### config.mk
export PLATFORM = asap7
export DESIGN_NAME = fifo_nibble_reader
export DESIGN_NICKNAME = d
export VERILOG_FILES = /design/src/rtl/fifo_pkg.sv /design/src/rtl/nibble_packer.sv /design/src/rtl/fifo_nibble_reader.sv
export SDC_FILE = /design/constraint.sdc
export NUM_CORES = 1
export LEC_CHECK = 0
export ABC_AREA = 0
export BUFFER_PORTS_ARGS = -buffer_cell BUFx2_ASAP7_75t_R
export CORE_ASPECT_RATIO = 1.75
export CORE_MARGIN = 2
export CORE_UTILIZATION = 40
export CORNER = TC
export CTS_CLUSTER_DIAMETER = 25
export DETAILED_ROUTE_END_ITERATION = 8
export SLEW_MARGIN = 40
export SYNTH_ARGS = -nofsm -noshare
export SYNTH_HDL_FRONTEND = slang
export SYNTH_HIERARCHICAL = 1
export SYNTH_MINIMUM_KEEP_SIZE = 0
export SYNTH_SLANG_ARGS = --single-unit
### constraint.sdc
# times in ps, capacitances in fF
create_clock -name rd_clk -period 400 [get_ports rd_clk]
set_clock_uncertainty 10 [all_clocks]
set_input_delay 80 -clock rd_clk [delete_from_list [all_inputs] [get_ports rd_clk]]
set_output_delay 80 -clock rd_clk [all_outputs]
set_load 1 [all_outputs]
### src/rtl/fifo_pkg.sv
// ---------------------------------------------------------------------------
// fifo_pkg
//   Shared constants and helpers for the async nibble FIFO and its
//   read-side drain logic.
//   NIBBLE_W     : data width of one FIFO entry
//   clog2        : ceiling log2, usable in constant expressions
//   creditWidth  : width needed to hold a credit count in 0..2*npw
// ---------------------------------------------------------------------------
package fifo_pkg;

    localparam int NIBBLE_W = 4;

    // Smallest result such that (1 << result) >= value.
    function automatic int clog2(input int value);
        int result;
        result = 0;
        for (int i = 0; i < 31; i++) begin
            if ((1 << i) < value) begin
                result = i + 1;
            end
        end
        return result;
    endfunction

    // Credits range over 0..2*npw inclusive, so 2*npw+1 distinct values.
    function automatic int creditWidth(input int npw);
        return clog2(2 * npw + 1);
    endfunction

endpackage

### src/rtl/nibble_packer.sv
// ---------------------------------------------------------------------------
// nibble_packer
//   Collects NPW nibbles into one word. A word counts as complete either when
//   all slots are already filled (held because the output register was busy)
//   or when the last slot is being captured this very cycle, so a word can
//   leave in the same cycle its final nibble arrives.
// Ports
//   clk_i       read-domain clock
//   rst_ni      asynchronous active-low reset
//   flush_i     synchronous clear of the slot count
//   capture_i   nibble_i is valid and goes into slot cnt
//   nibble_i    incoming nibble
//   load_i      the assembled word is taken this cycle; restart at slot 0
//   word_o      assembled word including any nibble captured this cycle
//   complete_o  word_o holds NPW valid nibbles
// ---------------------------------------------------------------------------
module nibble_packer
    import fifo_pkg::*;
#(
    parameter int DIN_W   = NIBBLE_W,
    parameter int NPW     = 2,
    parameter int LSB_FST = 1,
    localparam int CNT_W  = clog2(NPW + 1)
) (
    input  logic                 clk_i,
    input  logic                 rst_ni,
    input  logic                 flush_i,
    input  logic                 capture_i,
    input  logic [DIN_W-1:0]     nibble_i,
    input  logic                 load_i,
    output logic [DIN_W*NPW-1:0] word_o,
    output logic                 complete_o
);

    logic [DIN_W-1:0] slots_q  [NPW];
    logic [DIN_W-1:0] slotView [NPW];
    logic [CNT_W-1:0] cnt_q, cnt_d;
    logic             lastSlot;

    assign lastSlot   = (cnt_q == CNT_W'(NPW - 1));
    assign complete_o = (cnt_q == CNT_W'(NPW)) | (capture_i & lastSlot);

    // Bypass the incoming nibble into its slot so a word completing this
    // cycle is visible on word_o without waiting for the slot register.
    always_comb begin
        for (int k = 0; k < NPW; k++) begin
            slotView[k] = (capture_i && (cnt_q == CNT_W'(k))) ? nibble_i : slots_q[k];
        end
    end

    // Ordering mux: slot 0 is the first nibble popped; it lands in the LSBs
    // or the MSBs of the word depending on LSB_FST.
    always_comb begin
        word_o = '0;
        for (int k = 0; k < NPW; k++) begin
            if (LSB_FST != 0) begin
                word_o[k*DIN_W +: DIN_W] = slotView[k];
            end else begin
                word_o[(NPW-1-k)*DIN_W +: DIN_W] = slotView[k];
            end
        end
    end

    // Slot count: a load always restarts at slot 0 (a capture in the same
    // cycle was the final nibble of the word being loaded).
    always_comb begin
        cnt_d = cnt_q;
        if (flush_i || load_i) begin
            cnt_d = '0;
        end else if (capture_i) begin
            cnt_d = cnt_q + CNT_W'(1);
        end
    end

    // Slot storage and count registers.
    always_ff @(posedge clk_i or negedge rst_ni) begin
        if (!rst_ni) begin
            cnt_q <= '0;
            for (int k = 0; k < NPW; k++) begin
                slots_q[k] <= '0;
            end
        end else begin
            cnt_q <= cnt_d;
            for (int k = 0; k < NPW; k++) begin
                if (capture_i && (cnt_q == CNT_W'(k))) begin
                    slots_q[k] <= nibble_i;
                end
            end
        end
    end

endmodule

### src/rtl/fifo_nibble_reader.sv
// ---------------------------------------------------------------------------
// fifo_nibble_reader
//   Read-side drain engine for the 4x4 async nibble FIFO. Pops nibbles,
//   packs NPW of them into a word and offers each word on a valid/ready
//   stream. A credit counter tracks free storage (assembler slots plus the
//   output register) so a pop is only issued when its nibble has a home.
// Ports
//   rd_clk      read-domain clock
//   rst_n       asynchronous active-low reset
//   fifo_empty  FIFO empty flag
//   fifo_dout   FIFO data, valid the cycle after an accepted pop
//   fifo_rd_en  pop request (combinational)
//   flush       one-cycle clear of partial and buffered data
//   m_data      packed output word
//   m_valid     m_data valid
//   m_ready     downstream accept
//   words_out   running count of handshaken words (wraps)
// ---------------------------------------------------------------------------
module fifo_nibble_reader
    import fifo_pkg::*;
#(
    parameter int DIN_W   = NIBBLE_W,
    parameter int NPW     = 2,
    parameter int LSB_FST = 1
) (
    input  logic                 rd_clk,
    input  logic                 rst_n,
    input  logic                 fifo_empty,
    input  logic [DIN_W-1:0]     fifo_dout,
    output logic                 fifo_rd_en,
    input  logic                 flush,
    output logic [DIN_W*NPW-1:0] m_data,
    output logic                 m_valid,
    input  logic                 m_ready,
    output logic [15:0]          words_out
);

    localparam int CAP    = 2 * NPW;
    localparam int CRED_W = creditWidth(NPW);

    logic [CRED_W-1:0]    credits_q, credits_d;
    logic                 inflight_q;
    logic [DIN_W*NPW-1:0] mData_q, mData_d;
    logic                 mValid_q, mValid_d;
    logic [15:0]          wordsOut_q;

    logic                 issue;
    logic                 capture;
    logic                 handshake;
    logic                 load;
    logic                 packComplete;
    logic [DIN_W*NPW-1:0] packWord;

    // rst_n is folded into the pop request because credits reset to CAP and
    // would otherwise let a pop through while the block is held in reset.
    // A nibble arriving during a flush cycle belongs to the discarded data,
    // so it is simply not captured; its credit is covered by the refill.
    assign issue      = rst_n & ~fifo_empty & (credits_q != '0) & ~flush;
    assign capture    = inflight_q & ~flush;
    assign handshake  = mValid_q & m_ready;
    assign load       = packComplete & (~mValid_q | m_ready) & ~flush;

    assign fifo_rd_en = issue;
    assign m_data     = mData_q;
    assign m_valid    = mValid_q;
    assign words_out  = wordsOut_q;

    nibble_packer #(
        .DIN_W   (DIN_W),
        .NPW     (NPW),
        .LSB_FST (LSB_FST)
    ) uPacker (
        .clk_i      (rd_clk),
        .rst_ni     (rst_n),
        .flush_i    (flush),
        .capture_i  (capture),
        .nibble_i   (fifo_dout),
        .load_i     (load),
        .word_o     (packWord),
        .complete_o (packComplete)
    );

    // Credits: one consumed per pop, NPW returned per handshaken word.
    // Flush empties all storage, so the full capacity comes back.
    always_comb begin
        credits_d = credits_q;
        if (flush) begin
            credits_d = CRED_W'(CAP);
        end else begin
            if (issue) begin
                credits_d = credits_d - CRED_W'(1);
            end
            if (handshake) begin
                credits_d = credits_d + CRED_W'(NPW);
            end
        end
    end

    // Output register: loads only when empty or being drained, so m_data
    // holds steady while a word waits for m_ready.
    always_comb begin
        mValid_d = mValid_q;
        mData_d  = mData_q;
        if (flush) begin
            mValid_d = 1'b0;
            mData_d  = '0;
        end else if (load) begin
            mValid_d = 1'b1;
            mData_d  = packWord;
        end else if (handshake) begin
            mValid_d = 1'b0;
        end
    end

    // State registers. words_out counts every handshake, flush or not.
    always_ff @(posedge rd_clk or negedge rst_n) begin
        if (!rst_n) begin
            credits_q  <= CRED_W'(CAP);
            inflight_q <= 1'b0;
            mData_q    <= '0;
            mValid_q   <= 1'b0;
            wordsOut_q <= '0;
        end else begin
            credits_q  <= credits_d;
            inflight_q <= issue;
            mData_q    <= mData_d;
            mValid_q   <= mValid_d;
            if (handshake) begin
                wordsOut_q <= wordsOut_q + 16'd1;
            end
        end
    end

endmodule

==> impl_metrics.json, run 1 <==
{
  "final.setup.tns_ps": 0,
  "vias": 1747,
  "vdd_drop_max_uv": 1309,
  "grt_overflow": 0,
  "fill_cells": 388,
  "drc_errors": 0,
  "hold_viol_final": 0,
  "rows": 40,
  "max_stage_delay_ps": 60,
  "cts_made_buffers": 5,
  "track_usage_pct": 4.145,
  "start_util_pct": 41.53,
  "cap_violations": 0,
  "dp_hpwl_um": 403.3,
  "clock-root-buffer": "BUFx4",
  "pre_cts_ws_ps": 42.61,
  "placed_cell_area_um2": 33.99,
  "holdBufCountCts": 0,
  "die_y_um": 15.09,
  "status": "completed",
  "dieArea_um2": 155.9,
  "ys_types": 30,
  "synth_seq_cells": 39,
  "fin_nets": 260,
  "cts.sinks": 39,
  "crit_top_cell": "NOR2x1",
  "grt_pass1_vias": 1675,
  "worst_r2r_path_depth": 7,
  "synth-seq-area-share_pct": 52.62,
  "n_antenna_cell": 0,
  "cts_buffer_depth": 2,
  "areaGrowthSynthToFinish_pct": 24.28,
  "worst_pin_slew_ps": 109.5,
  "drt_pass1_iterations": 2,
  "crit_type": "reg -> reg",
  "clk_pin_slew_worst_paths_ps": 23,
  "ioPinCount": 35,
  "die_w_um": 10.34,
  "post_drt_wl_per_cell_um": 1.539,
  "crit_chain": "NOR2x1 > NAND2x2 > NOR2x2 > AO21x2 > OA211x2 > NOR2x1 > OA21x2",
  "io_buffers": 34,
  "post_cts_resized": 0,
  "cp_slowest_cell": "DFFASRHQNx1",
  "rsz0062_at_grt": "false",
  "crit_end": "uPacker/cnt_q[1]",
  "slew_headroom_pct": 65.77,
  "rr_startpoint": "inflight_q",
  "vias_per_cell": 5.262,
  "cellPowerDensity_nw_per_um2": 6263,
  "hold_path_class": "in -> async",
  "yosys.area.top_type": "DFFASRHQNx1",
  "clk_latency_ps": 56,
  "start_kind": "flip-flop",
  "grt_max_degree": 38,
  "worstPathArrival_ps": 332,
  "coreArea_um2": 67.65,
  "gp_congestion": 0.5213,
  "fin_crit_ps": 300.8,
  "drv_slew": 0,
  "worst_slack_ps": 99.21,
  "netlist_area_um2": 28.10,
  "syn_area_per_cell_um2": 0.1587,
  "final_area_um2": 34.92,
  "fin_crit_sh_pct": 75.20,
  "antenna_left": 0,
  "setup_viol": 0,
  "synthTopCellsByArea": "DFFASRHQNx1 (53%), INVx1 (5.9%), XNOR2x2 (5.7%)",
  "wl_um": 511,
  "yosysTopAreaCellShare_pct": 52.62,
  "max_freq_mhz": 3325,
  "r2r_slack_ps": 99,
  "drive_gt1_share_pct": 31.75,
  "cts_max_level": 2,
  "yosysWarningCount": 33,
  "tritoncts": "built",
  "p_leak_nw": 21.69,
  "cp_max_fo": 9,
  "grt_pass1_wl_um": 844,
  "cts_setup_buffers": 0,
  "cp.required_ps": 432,
  "crit_path_end_kind": "flip-flop",
  "r2r-end": "uPacker/cnt_q[1]",
  "synthCells": 177,
  "drt_iter0_drc": 29,
  "startpoint": "inflight_q"
}
sequential cells by signal, indices dropped and copies added (netlist names):
signal and count:
uPacker/slots_q 8, m_valid 1, inflight_q 1, words_out 16, m_data 8, uPacker/cnt_q 2, credits_q 3
placed cells by master (no fill, tap or decap), drive strengths merged, types with 2 or more instances in the layout:
| master | count |
|---|---|
| BUF | 43 |
| DFFASRHQN | 39 |
| TIEHI | 39 |
| INV | 39 |
| XNOR2 | 16 |
| OA21 | 12 |
| OR3 | 10 |
| NAND2 | 9 |
| OR4 | 8 |
| AO22 | 8 |
| NOR2 | 6 |
| OA211 | 4 |
| OR5 | 4 |
| OR2 | 3 |
| OAI21 | 2 |
| AND2 | 2 |
| AO21 | 2 |
Yosys cell counts:
library cell and number:
DFFASRHQNx1 39, INVx1 38, OA21x2 12, OR3x1 10, XNOR2x2 10, AO22x1 8
NAND2x1 8, OR4x1 8, XNOR2x1 6, NOR2x1 5, OA211x2 4, OR5x1 4
BUFx2 3, OR2x2 3, AND2x2 2, OAI21x1 2, TIEHIx1 2, AND3x1 1
AND4x1 1, AO21x1 1, AO21x2 1, AO221x1 1, AO31x2 1, AOI211x1 1
BUFx12f 1, BUFx6f 1, INVx2 1, NAND2x2 1, NAND3x2 1, NOR2x2 1
per-stage QoR:
step | hold WS, ps | util, % | total power [W] | cells
3_5_place_dp | 57.52 | 50.24 | 0.0001442 | 324
3_3_place_gp | 57.16 | 50.24 | 0.0001439 | 324
6_report | 5.613 | 51.62 | 0.0002187 | 332
2_1_floorplan | 43.33 | - | 0.0001321 | 214
4_1_cts | 5.933 | 51.62 | 0.0002205 | 332
5_1_grt | 4.485 | 51.62 | 0.0002264 | 332
worst min path at each step:
stage | start | endpoint | slack [ps] | cells past startpoint
after detailed placement | uPacker/slots_q[7] | uPacker/slots_q[7] | 58 | 2
after CTS | rst_n | credits_q[0] | 6 | 1
final | rst_n | inflight_q | 6 | 1
after global routing | rst_n | credits_q[0] | 4 | 1
after floorplan | rst_n | credits_q[2] | 43 | 0
after global placement | uPacker/slots_q[7] | uPacker/slots_q[7] | 57 | 2
area by class of cell:
class / instances / area, um^2 / area share (%)
repair buffers: 35 / 2.566 / 7.349
clock buffers: 8 / 0.9331 / 2.672
flip-flops and latches: 39 / 14.78 / 42.34
multi-input cells: 92 / 10.88 / 31.15
inverters: 39 / 1.720 / 4.927
well taps: 80 / 2.333 / 6.681
tie cells: 39 / 1.706 / 4.885
metal layers:
layer	GRT usage, %	routed length [um]	vias to the layer above
M1	-	-	670
M2	7.848	184	973
M3	8.620	264	80
M4	2.137	44	24
M5	1.621	18	0
M6	0	0	0
M7	0	0	-
report_power, final:
| group | internal (W) | switching, W | total [W] |
|---|---|---|---|
| clock network | 0.0000417 | 0.0000357 | 0.0000773 |
| registers | 0.0000957 | 0.00000681 | 0.000103 |
| logic | 0.0000187 | 0.0000201 | 0.0000388 |
worst max-delay path: cells and delay by family, from the launching register on:
family             cells  cell delay [ps]
AOI/OAI and AO/OA      3              107
DFF                    1               60
and+or+nand+nor        4              107
cell families (layout without fill, tap and decap cells):
group                     Yosys count  in the layout  synth area share, %
xor gates and xnor gates           16             16                9.445
other                               2             39               0.3114
buffers and inverters              44             82                8.355
and+or+nand+nor                    45             45                16.04
DFF                                39             39                52.62
AOI/OAI and AO/OA                  31             31                13.23
No activity file was read; power rests on OpenSTA's default activity.
==> inputs of run 2 (changes only) <==
Clock period 400 ps to 293 ps, I/O delays scaled along.
==> impl_metrics.json, run 2 (synthesis results as in run 1) <==
{
  "status": "completed",
  "grt_overflow": 0,
  "crit_path_end_kind": "output port",
  "vias_per_cell": 5.158,
  "final_core_util_pct": 52.65,
  "track_usage_pct": 4.387,
  "ioPinCount": 35,
  "coreArea_um2": 67.65,
  "start_kind": "flip-flop",
  "clk_pin_slew_worst_paths_ps": 23,
  "fin_crit_ps": 277.8,
  "start_util_pct": 41.53,
  "crit_type": "reg -> out",
  "clock-root-buffer": "BUFx4",
  "cp.required_ps": 224,
  "cts_buffer_depth": 2,
  "post_cts_resized": 0,
  "fin_crit_sh_pct": 94.82,
  "vias": 1759,
  "worstPathArrival_ps": 209,
  "tritoncts": "built",
  "wl_um": 521,
  "cellPowerDensity_nw_per_um2": 8316,
  "post_drt_wl_per_cell_um": 1.528,
  "n_antenna_cell": 0,
  "die_y_um": 15.09,
  "largest_reg_flops": 16,
  "rsz0062_at_grt": "false",
  "r2r_slack_ps": 25,
  "drive_gt1_share_pct": 34.10,
  "cap_violations": 0,
  "final_cell_mix": "DFFASRHQNx1 (39), TIEHIx1 (39), INVx1 (38)",
  "wl_m3_um": 268,
  "worst_pin_slew_ps": 110.0,
  "max_freq_mhz": 3599,
  "setup_viol": 0,
  "vdd_drop_max_uv": 2270,
  "grt_pass1_wl_um": 870,
  "cts.sinks": 39,
  "hold_viol_final": 0,
  "drv_slew": 0,
  "drt_pass1_iterations": 2,
  "grt_max_degree": 37,
  "cp_max_fo": 5,
  "dp_hpwl_um": 411.7,
  "wl_m4_um": 40,
  "fin_nets": 269,
  "areaGrowthSynthToFinish_pct": 26.78,
  "wl_m2_um": 191,
  "antenna_left": 0,
  "drc_errors": 0,
  "cts_made_buffers": 5,
  "cts_max_level": 2,
  "hold_path_class": "in -> async",
  "rows": 40,
  "clk_latency_ps": 56,
  "p_leak_nw": 23.05,
  "final.setup.tns_ps": 0,
  "fill_cells": 367,
  "io_buffers": 34,
  "slew_headroom_pct": 65.62,
  "dieArea_um2": 155.9,
  "gp_congestion": 0.5352,
  "drt_iter0_drc": 34,
  "grt_pass1_vias": 1759,
  "cts_setup_buffers": 0,
  "die_w_um": 10.34
}
==> run 2: cell count changes in the layout (fill, tap and decap cells not counted), sizes merged <==
| cell | delta |
|---|---|
| BUF | +9 |
==> run 2: where the power goes <==
part	total (W)	switching, W	internal [W]
combinational	0.0000545	0.0000279	0.0000266
clock	0.000102	0.0000504	0.0000518
sequential	0.000139	0.00000879	0.000131
total	0.000296	0.0000871	0.000209
==> run 2: layout make-up <==
| cell class | count | area [um^2] | area share [%] |
|---|---|---|---|
| flip-flops and latches | 39 | 14.78 | 41.51 |
| multi-input cells | 92 | 10.88 | 30.54 |
| repair buffers | 44 | 3.339 | 9.374 |
| well taps | 80 | 2.333 | 6.549 |
| inverters | 39 | 1.720 | 4.830 |
| tie cells | 39 | 1.706 | 4.789 |
| clock buffers | 8 | 0.8602 | 2.415 |
==> run 2: critical path, stage by stage (launching register included) <==
cell and delay (ps):
DFFASRHQNx1 79, NAND2x1 23, OA211x2 32, BUFx2 20
==> run 2: layer usage <==
layer	up-vias	share of wire [%]	GRT usage [%]
M7	-	0	0
M6	0	0	0
M5	0	4.2	1.804
M4	22	7.7	2.265
M3	67	51	9.007
M2	979	37	8.360
M1	691	-	-
==> run 2: metrics by stage <==
| step | hold WS (ps) | worst slack [ps] | cell area [um^2] | total power [W] | std cells |
|---|---|---|---|---|---|
| floorplan | 21.93 | 1.205 | 29.71 | 0.0001803 | 214 |
| global placement | 49.82 | 11.14 | 34.69 | 0.0001977 | 332 |
| detailed placement | 50.33 | 9.423 | 34.69 | 0.0001977 | 332 |
| CTS | 1.224 | 12.81 | 35.62 | 0.0002999 | 341 |
| global route | 0.2833 | 5.714 | 35.62 | 0.0003088 | 341 |
| finish | 1.746 | 15.17 | 35.62 | 0.0002962 | 341 |
==> run 2: what timing repair did <==
action | CTS | global route
endpoints found under the setup margin | 0 | 0
hold endpoints to repair | 3 | 0
hold buffers | 1 | 0
==> run 2: final timing paths <==
check,start,end,cells past startpoint
setup / recovery,credits_q[1],fifo_rd_en,3
hold / removal,rst_n,credits_q[0],2
setup reg to reg,words_out[1],words_out[15],3
hold reg to reg,uPacker/slots_q[4],uPacker/slots_q[4],2
max in group asynchronous,rst_n,words_out[10],3
min in group rd_clk,fifo_dout[1],uPacker/slots_q[5],2
==> inputs of run 3 (changes only) <==
Settings changed: MAX_ROUTING_LAYER set to M5, TNS_END_PERCENT set to 1.
==> impl_metrics.json, run 3 (synthesis results as in run 1) <==
{
  "status": "completed",
  "crit_type": "reg -> out",
  "fin_nets": 269,
  "hold_path_class": "in -> async",
  "crit_chain": "NAND2x1 > OA211x2 > BUFx2",
  "grt_pass1_wl_um": 856,
  "start_kind": "flip-flop",
  "worst_pin_slew_ps": 105.3,
  "start_util_pct": 41.53,
  "clk_latency_ps": 56,
  "drt_iter0_drc": 24,
  "io_buffers": 34,
  "ioPinCount": 35,
  "cts_max_level": 2,
  "antenna_left": 0,
  "final.setup.tns_ps": 0,
  "cap_violations": 0,
  "slew_headroom_pct": 67.09,
  "grt_max_degree": 37,
  "vias_per_cell": 5.208,
  "post_drt_wl_per_cell_um": 1.513,
  "cp.required_ps": 224,
  "worstPathArrival_ps": 209,
  "rr_startpoint": "words_out[1]",
  "clk_pin_slew_worst_paths_ps": 23,
  "hold_slack_ps": 0.5861,
  "hold_viol_final": 0,
  "worst_r2r_path_depth": 3,
  "cts_made_buffers": 5,
  "cellPowerDensity_nw_per_um2": 8320,
  "clock-root-buffer": "BUFx4",
  "die_y_um": 15.09,
  "max_stage_delay_ps": 79,
  "track_usage_pct": 5.633,
  "fin_crit_ps": 277.9,
  "n_antenna_cell": 0,
  "max_freq_mhz": 3598,
  "die_w_um": 10.34,
  "r2r-end": "words_out[15]",
  "drt_pass1_iterations": 4,
  "drc_errors": 0,
  "gp_congestion": 0.5861,
  "placed_cell_area_um2": 34.69,
  "grt_overflow": 0,
  "vias": 1776,
  "crit_path_end_kind": "output port",
  "final_cell_mix": "DFFASRHQNx1 (39), TIEHIx1 (39), INVx1 (38)",
  "vdd_drop_max_uv": 2697,
  "cp_max_fo": 5,
  "setup_viol": 0,
  "rows": 40,
  "drive_gt1_share_pct": 34.10,
  "dieArea_um2": 155.9,
  "grt_pass1_vias": 1711,
  "largest_reg_flops": 16,
  "dp_hpwl_um": 406.7,
  "cts.sinks": 39,
  "p_leak_nw": 23.05,
  "fin_crit_sh_pct": 94.86,
  "r2r_slack_ps": 24,
  "coreArea_um2": 67.65,
  "drv_slew": 0,
  "cp_slowest_cell": "DFFASRHQNx1",
  "cts_setup_buffers": 0,
  "areaGrowthSynthToFinish_pct": 26.78,
  "wl_um": 516,
  "tritoncts": "built",
  "fill_cells": 364,
  "cts_buffer_depth": 2,
  "final_area_um2": 35.62,
  "rsz0062_at_grt": "false"
}
==> run 3: cell counts in the layout (fill, tap and decap cells not counted) <==
No cell type changed its count.
==> run 3: worst max path at each step <==
stage | cells past startpoint | slack (ps) | start | to
global placement | 5 | 12 | m_ready | words_out[11]
floorplan | 8 | 1 | inflight_q | uPacker/cnt_q[1]
global route | 3 | 6 | credits_q[1] | fifo_rd_en
detailed placement | 5 | 8 | m_ready | words_out[15]
finish | 3 | 15 | credits_q[1] | fifo_rd_en
CTS | 3 | 13 | credits_q[1] | fifo_rd_en
==> run 3: repair_timing <==
| action | 4_1_cts | 5_1_grt |
|---|---|---|
| hold endpoints to repair | 3 | 0 |
| gates resized for setup | 0 | 0 |
| hold buffers | 1 | 0 |
==> run 3: layer usage <==
metal  global-route usage (%)  routed length (um)  part of all wire [%]  vias to the layer above
M7                          -                   0                     0                        -
M6                          -                   0                     0                        0
M5                      1.804                  23                   4.5                        0
M4                      2.672                  50                   9.7                       22
M3                      8.949                 268                    52                       77
M2                      7.706                 173                    34                      989
M1                          -                   -                     -                      688
==> run 3: layout make-up <==
class                           count  area (um^2)  area share, %
Timing Repair Buffer               44        3.339          9.374
Inverter                           39        1.720          4.830
Tie cell                           39        1.706          4.789
Multi-Input combinational cell     92        10.88          30.54
Clock buffer                        8       0.8602          2.415
Tap cell                           80        2.333          6.549
Sequential cell                    39        14.78          41.51
==> run 3: metrics by stage <==
step | power (W) | utilization [%] | worst slack (ps) | std cells
CTS | 0.0002991 | 52.65 | 12.86 | 341
floorplan | 0.0001803 | - | 1.205 | 214
detailed placement | 0.0001977 | 51.27 | 8.478 | 332
finish | 0.0002963 | 52.65 | 15.05 | 341
global route | 0.0003077 | 52.65 | 5.683 | 341
global placement | 0.0001977 | 51.27 | 11.57 | 332
==> run 3: critical path, delay by kind of cell, from the launching register on <==
| family | cells | cell delay [ps] |
|---|---|---|
| compound gates | 1 | 32 |
| simple gates | 1 | 23 |
| flops | 1 | 79 |
| buf+inv | 1 | 20 |
==> run 3: report_power, final <==
group          leakage (nW)  switching [W]  internal [W]
Clock                  1.04      0.0000506     0.0000518
Combinational          15.5      0.0000278     0.0000266
Sequential             6.47     0.00000885      0.000131
Total                  23.0      0.0000872      0.000209
